**config.mk**
```make
export PLATFORM = ihp-sg13g2
export DESIGN_NAME = toggle_pulse_spacer
export DESIGN_NICKNAME = d
export VERILOG_FILES = /design/src/rtl/toggle_pulse_spacer.sv
export SDC_FILE = /design/constraint.sdc
export NUM_CORES = 1
export LEC_CHECK = 0
export CORE_AREA = 20 20 83 86
export CTS_CLUSTER_DIAMETER = 40
export DETAILED_ROUTE_END_ITERATION = 10
export DIE_AREA = 0 0 103 106
export DONT_BUFFER_PORTS = 1
export HOLD_SLACK_MARGIN = 0.1
export SYNTH_ARGS = -nofsm -noshare
export SYNTH_HDL_FRONTEND = slang
export SYNTH_SLANG_ARGS = --single-unit
```
**constraint.sdc**
```tcl
create_clock -name clk -period 1.4 [get_ports clk]
set_clock_uncertainty 0.05 [all_clocks]
set_input_delay 0.42 -clock clk [delete_from_list [all_inputs] [get_ports clk]]
set_output_delay 0.42 -clock clk [all_outputs]
set_load 0.02 [all_outputs]
```
**src/rtl/toggle_pulse_spacer.sv**
```systemverilog
// Source-domain event spacer ahead of a toggle synchronizer: counts incoming
// event requests and replays them as single-cycle pulses separated by MIN_GAP idle cycles.
module toggle_pulse_spacer #(
  parameter int unsigned CNT_W   = 4,
  parameter int unsigned MIN_GAP = 3
) (
  input  logic             clk,
  input  logic             reset_n,
  input  logic             evt_in,
  input  logic             clr_ovf,
  output logic             pulse_out,
  output logic [CNT_W-1:0] pending,
  output logic             busy,
  output logic             overflow
);

  typedef enum logic [1:0] {IDLE, FIRE, GAP} state_e;

  localparam logic [CNT_W-1:0] ONE     = 1;
  localparam logic [7:0]       GAP_LD  = 8'(MIN_GAP);

  state_e           state_q, state_d;
  logic [CNT_W-1:0] pend_q, pend_d;
  logic [7:0]       gap_q, gap_d;
  logic             pulse_q, pulse_d;
  logic             ovf_q, ovf_d;
  logic             inc, dec, drop;

  // Pending counter and sticky overflow; a drop only happens without a simultaneous FIRE
  always_comb begin
    inc  = evt_in;
    dec  = (state_q == FIRE);
    drop = inc & ~dec & (pend_q == '1);
    pend_d = pend_q;
    if (inc && !dec && !drop) begin
      pend_d = pend_q + ONE;
    end else if (dec && !inc) begin
      pend_d = pend_q - ONE;
    end
    ovf_d = ovf_q;
    if (drop) begin
      ovf_d = 1'b1;
    end else if (clr_ovf) begin
      ovf_d = 1'b0;
    end
  end

  always_ff @(posedge clk or negedge reset_n) begin
    if (!reset_n) begin
      state_q <= IDLE;
      pend_q  <= '0;
      gap_q   <= '0;
      pulse_q <= 1'b0;
      ovf_q   <= 1'b0;
    end else begin
      state_q <= state_d;
      pend_q  <= pend_d;
      gap_q   <= gap_d;
      pulse_q <= pulse_d;
      ovf_q   <= ovf_d;
    end
  end

  // The end-of-gap decision looks at the post-edge count so a same-cycle event is not delayed
  always_comb begin
    state_d = state_q;
    gap_d   = gap_q;
    case (state_q)
      IDLE: begin
        if (pend_q != '0) state_d = FIRE;
      end
      FIRE: begin
        state_d = GAP;
        gap_d   = GAP_LD;
      end
      GAP: begin
        gap_d = gap_q - 8'd1;
        if (gap_q == 8'd1) begin
          state_d = (pend_d != '0) ? FIRE : IDLE;
        end
      end
      default: begin
        state_d = IDLE;
        gap_d   = '0;
      end
    endcase
  end

  always_comb begin
    pulse_d   = (state_d == FIRE);
    pulse_out = pulse_q;
    pending   = pend_q;
    overflow  = ovf_q;
    busy      = (state_q != IDLE) | (pend_q != '0);
  end

endmodule

```
Word-level counts from Yosys, hierarchy flattened
Cells that the tools add are included.
- register bits after elaboration: 16
- input port bits: 4
- add/subtract/negate cells: 3
- eq/ne operators: 5
- muxes and demuxes: 9
- bitwise gates (word level): 4
- reduce and logical (&&, ||, !) cells: 11
- operators by type and width (operator ; count):
    one-hot mux 8 bit (3 select lines) ; 1
    == test 8 x 1 -> 1 bit, second input constant ; 1
    two-way mux 4 bit ; 2
    nonzero test 4 bit ; 2
    subtractor 8 x 1 -> 8 bit, second input constant ; 1
    one-hot mux 2 bit (3 select lines) ; 1
    adder 4 x 1 -> 4 bit, second input constant ; 1
    == test 2 x 1 -> 1 bit, second input constant ; 2
    == test 4 bit, second input constant ; 1
    two-way mux 2 bit ; 2
    nonzero test 2 bit ; 2
    subtractor 4 x 1 -> 4 bit, second input constant ; 1
    logical AND 1 bit ; 3
    logical NOT 1 bit ; 3
    two-way mux 1 bit ; 3
    bitwise AND 1 bit ; 2
    == test 2 bit, second input constant ; 1
    logical NOT 2 bit ; 1
    NOT 1 bit ; 1
    OR 1 bit ; 1

Depth between registers and ports, before layout
Gate-level depths: netlist (run 1).
- depth after elaboration: 12
- gate-level depth with buffers: 5

Worst setup path before layout (run 1)
OpenSTA, ideal clock, no wires.
- path type: register to output
- start point: register pend_q[1], in the netlist pending[1]
- end point: output busy
- arrival time: 0.739 ns
- data required time: 0.930 ns
- path slack: 0.191 ns
- cell stages (with the launch flop): 5
- buffers on the path: 1
- cells stage by stage: dfrbpq_1 > buf_8 > nor3_1 > nor2b_1 > nand3_1
- longest elaborated chain between the ends: 2
- ends and longest elaborated chain (element ; line ; RTL):
    start, declared ; 23 ; logic [CNT_W-1:0] pend_q, pend_d;
    start signal, assigned ; 57 ; pend_q <= pend_d;
    nonzero test 4 bit ; 94 ; busy = (state_q != IDLE) | (pend_q != '0);
    OR 1 bit ; 94 ;
    end, declared ; 13 ; output logic busy,
No other way between the ends.

Worst setup path in the final report (run 1)
Ends and elaborated chain as after synthesis.

==> results of run 1 <==
-- worst paths after layout --
path / start / endpoint / slack [ps] / cells after the start
setup / recovery: pending[1]$_DFF_PN0_ / busy / 100 / 4
hold / removal: gap_q[4]$_DFFE_PN0N_ / gap_q[4]$_DFFE_PN0N_ / 270 / 2
setup reg to reg: pending[2]$_DFF_PN0_ / pending[1]$_DFF_PN0_ / 290 / 5
hold reg to reg: gap_q[4]$_DFFE_PN0N_ / gap_q[4]$_DFFE_PN0N_ / 270 / 2
max in group asynchronous: reset_n / pulse_out$_DFF_PN0_ / 990 / 0
min in group asynchronous: reset_n / pending[2]$_DFF_PN0_ / 280 / 0
-- registers in the layout, indices dropped and copies added (netlist names) --
register   count
overflow       1
pulse_out      1
state_q        1
gap_q          8
pending        4
-- per-stage QoR --
step / area [µm²] / power, W / hold WS, ps
after floorplan: 1450 / 0.00144 / 231
after global placement: 1450 / 0.00151 / 243
after detailed placement: 1450 / 0.00152 / 255
after CTS: 1500 / 0.00170 / 270
after global routing: 1510 / 0.00182 / 256
final: 1510 / 0.00169 / 271
-- per-layer routing --
metal   vias to the layer above  share of wire
Metal5                        -              0
Metal3                        7           0.43
Metal1                      328              -
Metal4                        0         0.0069
Metal2                      272           0.56
-- power by group --
group          switching [W]  internal, W  total [W]
registers           0.000141     0.000866    0.00101
clock network      0.0000954    0.0000726   0.000168
logic               0.000293     0.000223   0.000516
-- kinds of logic after synthesis --
logic type	share of synthesized area
AO/OA/AOI/OAI	0.0991
XOR/XNOR	0.0703
buffers and inverters	0.0527
flip-flops	0.508
AND/OR/NAND/NOR	0.270
-- cell usage after synthesis --
master / number
buf_4: 1
and4_1: 1
a21oi_1: 4
o21ai_1: 7
nand2b_1: 3
inv_1: 3
nor2_1: 8
nor3_1: 6
nor4_2: 2
nand2b_2: 1
xor2_1: 1
a221oi_1: 3
nand3_1: 3
nor2b_1: 5
dfrbpq_1: 15
xnor2_1: 6
nor4_1: 2
buf_8: 1
buf_1: 3
nand4_1: 5
nand2_1: 4
-- critical path: stages, from the launching register on --
cell and delay, ps:
dfrbpq_1 210, nor3_2 110, nor2b_2 130, nand3_1 100, buf_4 100
-- what timing repair did --
item                                    4_1_cts  5_1_grt
gates resized for setup                       0        2
hold buffers                                  0        0
endpoints found under the setup margin        0        1
setup buffers                                 0        0
-- cell type report --
class	instances	area (µm²)
multi-input combinational	61	646
clock buffer	5	45.4
timing repair buffer	8	65.3
sequential	15	735
fill	235	2260
clock inverter	1	5.44
inverter	3	16.3
==> results.py, run 1 <==
metrics = {
    "placed_design": {
        "io_buffers": 0,
        "hpwlAfterDp_um": 1520,
        "dp.cells": 87,
        "place_congestion": 0.495,
        "place_ws_ps": 252,
    },
    "grt": {
        "grt_pass1_wl_um": 3840,
        "metal2_usage": 0.0837,
        "grt.metal4_usage": 0,
        "grt_start_max_net_pins": 16,
        "gr-total-overflow": 0,
        "antenna_found_initial": 0,
        "grtUsageTotal": 0.0328,
        "top_usage_layer": "Metal2",
        "globalRoutemetal3Util": 0.0520,
        "grt_pass1_vias": 600,
    },
    "timing": {
        "setup-tns-final_ps": 0,
        "relSlewSlack": 0.909,
        "finalCriticalPeriod_ps": 1300,
        "drv_fanout": 0,
        "fin_ws_ps": 100,
        "worst_pin_slew_ps": 227,
        "grt_setup_unrepaired": "no",
        "setup_viol": 0,
        "timing.final.hold_violations": 0,
        "max_freq_ghz": 0.769,
        "report.final.slew_viol_count": 0,
        "finalCritPeriodShare": 0.929,
    },
    "cells_and_area": {
        "fin_cells": 93,
        "layout-drive-gt1-share": 0.118,
        "final_cell_mix": "15 x dfrbpq_1, 8 x nor2_1, 7 x o21ai_1, 7 x buf_1, 6 x xnor2_1",
        "diodes": 0,
        "synthToLayoutAreaGrowth_pct": 4.64,
        "post-route-util": 0.401,
        "final_common_cell": "dfrbpq_1",
        "fin_nets": 98,
    },
    "floorplanning": {
        "start_util": 0.383,
        "fp-row-count": 16,
        "die_y_um": 106,
        "die_area_um2": 10900,
        "die_width_um": 103,
        "io-pin-count": 11,
        "n_tap_cell": 0,
        "core_area_um2": 3770,
    },
    "synthesis": {
        "seq_area_frac_synth": 0.508,
        "synth_top_area_share": 0.508,
        "synth_seq_cells": 15,
        "synth_area_um2": 1450,
        "ys.warnings.count": 1,
        "synthCells": 84,
        "synth_top_area_cell": "dfrbpq_1",
        "synthTopCellsByArea": "dfrbpq_1 51%, xnor2_1 6.0%, o21ai_1 4.4%, nor2_1 4.0%, nand4_1 3.8%",
        "synth_cell_types": 21,
        "syn_area_per_cell_um2": 17.2,
        "synth.net_count": 88,
    },
    "drt": {
        "drt_iter0_drc": 34,
        "ant_nets": 0,
        "vias_per_cell": 6.53,
        "wl_metal2_um": 1220,
        "drc": 0,
        "dr.pass1.iters": 4,
        "dr_wl_metal3_um": 930,
        "routedWlPerCell_um": 23.3,
        "drt-total-wl_um": 2160,
        "via_count": 607,
        "wl_metal4_um": 15,
    },
    "critical_path": {
        "cp-end-kind": "output port",
        "crit_path_max_fanout": 4,
        "cp-start-kind": "flip-flop",
        "crit_arrival_ps": 830,
        "required_ps": 930,
        "path_class": "reg2out",
    },
    "worst_hold_path": {
        "hold_path_class": "reg2reg",
    },
    "clocking": {
        "cts_tree": "done",
        "clk_pin_slew_ps": 50,
        "clock_latency_ps": 180,
        "htree_levels": 2,
        "numCtsBuffers": 5,
        "ctsRootBufferMaster": "buf_2",
        "clock-sinks": 15,
        "clockBufferDepth": 2,
    },
    "power_and_ir_drop": {
        "power.density_nw_per_um2": 1120,
        "irDropWorstVdd_v": 0.00405,
        "p_leak_nw": 147,
    },
    "run": {
        "max_cap_viol_count": 0,
    },
    "outcome": {
        "status": "complete, no violations",
    },
}
No activity file was read; power rests on OpenSTA's default activity.
==> inputs of run 2 (changes only) <==
==> constraint.sdc (replaced) <==
create_clock -name clk -period 1.6 [get_ports clk]
set_clock_uncertainty 0.05 [all_clocks]
set_input_delay 0.48 -clock clk [delete_from_list [all_inputs] [get_ports clk]]
set_output_delay 0.48 -clock clk [all_outputs]
set_load 0.02 [all_outputs]
==> run 2 against run 1 <==
  * Sequential power decreased by 12%
  * Final area decreased by 1.7%
  * Combinational power decreased by 16%
  * Cell count decreased by 1.1%
  * Sequential cell count unchanged
  * First-iteration DRC count unchanged
==> results.py, run 2 (synthesis results as in run 1) <==
metrics = {
    "cells_and_area": {
        "fin_cells": 92,
        "seq_area_um2": 735,
        "final_common_cell": "dfrbpq_1",
        "diodes": 0,
        "synthToLayoutAreaGrowth_pct": 2.89,
        "fin_nets": 97,
        "regMostFlops": "gap_q",
        "fill_cells": 235,
        "multi_input_area_um2": 635,
        "largest_reg_flops": 8,
        "final_cell_mix": "15 x dfrbpq_1, 8 x nor2_1, 7 x o21ai_1, 7 x buf_1",
        "layout-drive-gt1-share": 0.0870,
    },
    "floorplanning": {
        "io-pin-count": 11,
        "die_area_um2": 10900,
        "die_width_um": 103,
        "n_tap_cell": 0,
        "core_area_um2": 3770,
        "die_y_um": 106,
        "start_util": 0.383,
        "fp-row-count": 16,
    },
    "timing": {
        "relSlewSlack": 0.911,
        "setup_viol": 0,
        "report.final.slew_viol_count": 0,
        "worst_pin_slew_ps": 224,
        "setup-tns-final_ps": 0,
        "finalCritPeriodShare": 0.908,
        "fin_ws_ps": 147,
        "whs_ps": 263,
        "finalCriticalPeriod_ps": 1450,
        "grt_setup_unrepaired": "no",
        "timing.final.hold_violations": 0,
        "drv_fanout": 0,
        "max_freq_ghz": 0.688,
    },
    "critical_path": {
        "rrSetupSlack_ps": 440,
        "reg2regPathDepth": 5,
        "reg2reg_from": "pending[2]$_DFF_PN0_",
        "cp-start-kind": "flip-flop",
        "crit_path_max_fanout": 4,
        "timing.rr.end": "pending[1]$_DFF_PN0_",
        "crit_arrival_ps": 920,
        "cp-end-kind": "output port",
        "required_ps": 1070,
        "path_class": "reg2out",
    },
    "grt": {
        "antenna_found_initial": 0,
        "grtUsageTotal": 0.0302,
        "grt_pass1_vias": 586,
        "grt_start_max_net_pins": 16,
        "grt_pass1_wl_um": 3450,
        "gr-total-overflow": 0,
    },
    "clocking": {
        "holdBufCountCts": 0,
        "clock_latency_ps": 180,
        "clk_pin_slew_ps": 50,
        "cts_tree": "done",
        "htree_levels": 2,
        "numCtsBuffers": 5,
        "cts_resized": 0,
        "ctsRootBufferMaster": "buf_2",
        "clock-sinks": 15,
        "clockBufferDepth": 2,
        "postCtsSetupRepairBufs": 0,
    },
    "placed_design": {
        "hpwlAfterDp_um": 1530,
        "place_congestion": 0.486,
        "place_ws_ps": 322,
        "io_buffers": 0,
        "dp.cells": 86,
    },
    "drt": {
        "via_count": 578,
        "dr.pass1.iters": 4,
        "ant_nets": 0,
        "drt_iter0_drc": 34,
        "routedWlPerCell_um": 22.3,
        "drt-total-wl_um": 2050,
        "drc": 0,
        "vias_per_cell": 6.28,
    },
    "worst_hold_path": {
        "worstHoldStart": "gap_q[6]$_DFFE_PN0N_",
        "hold_end": "gap_q[6]$_DFFE_PN0N_",
        "hold_path_class": "reg2reg",
        "min_delay_path_depth": 2,
    },
    "run": {
        "max_cap_viol_count": 0,
    },
    "power_and_ir_drop": {
        "p_leak_nw": 149,
        "irDropWorstVdd_v": 0.00343,
        "power.density_nw_per_um2": 985,
    },
    "outcome": {
        "status": "complete, no violations",
    },
}
## run 2: cell types whose count changed in the layout (fill, tap and decap cells not counted), sizes merged
cell  change
buf       -1
## run 2: worst max-delay path, stage by stage, from the launching register on
cell	delay [ps]
dfrbpq_1	250
nor3_1	130
nor2b_1	150
nand3_1	90
buf_1	120
## run 2: worst max path at each step
stage | start | endpoint | slack [ps] | depth (start not counted)
after floorplan | pending[1]$_DFF_PN0_ | busy | 330 | 4
after global placement | pending[1]$_DFF_PN0_ | busy | 330 | 4
after detailed placement | pending[3]$_DFF_PN0_ | busy | 320 | 4
after CTS | pending[1]$_DFF_PN0_ | busy | 110 | 4
after global routing | pending[3]$_DFF_PN0_ | busy | 40 | 4
final | pending[1]$_DFF_PN0_ | busy | 150 | 4
## run 2: per-stage QoR
stage	utilization	instance area, µm²	power, W
after detailed placement	0.381	1440	0.00133
after global routing	0.394	1490	0.00157
after CTS	0.394	1490	0.00148
final	0.394	1490	0.00146
after global placement	0.381	1440	0.00132
after floorplan	-	1450	0.00126
## run 2: area by class of cell
| cell class | count | area share |
|---|---|---|
| Inverter | 3 | 0.0110 |
| Clock buffer | 5 | 0.0305 |
| Clock inverter | 1 | 0.00366 |
| Multi-Input combinational cell | 61 | 0.427 |
| Sequential cell | 15 | 0.494 |
| Timing Repair Buffer | 7 | 0.0341 |
## run 2: per-layer routing
metal   wire length, µm  share of wire  global-route usage
Metal4               11         0.0054                   0
Metal2             1160           0.56              0.0768
Metal3              883           0.43              0.0481
Metal5                0              0                   0
## run 2: report_power, final
part           switching (W)  internal (W)  total [W]
Clock              0.0000827     0.0000635   0.000146
Sequential          0.000129      0.000758   0.000886
Combinational       0.000241      0.000191   0.000432
Total               0.000453       0.00101    0.00146
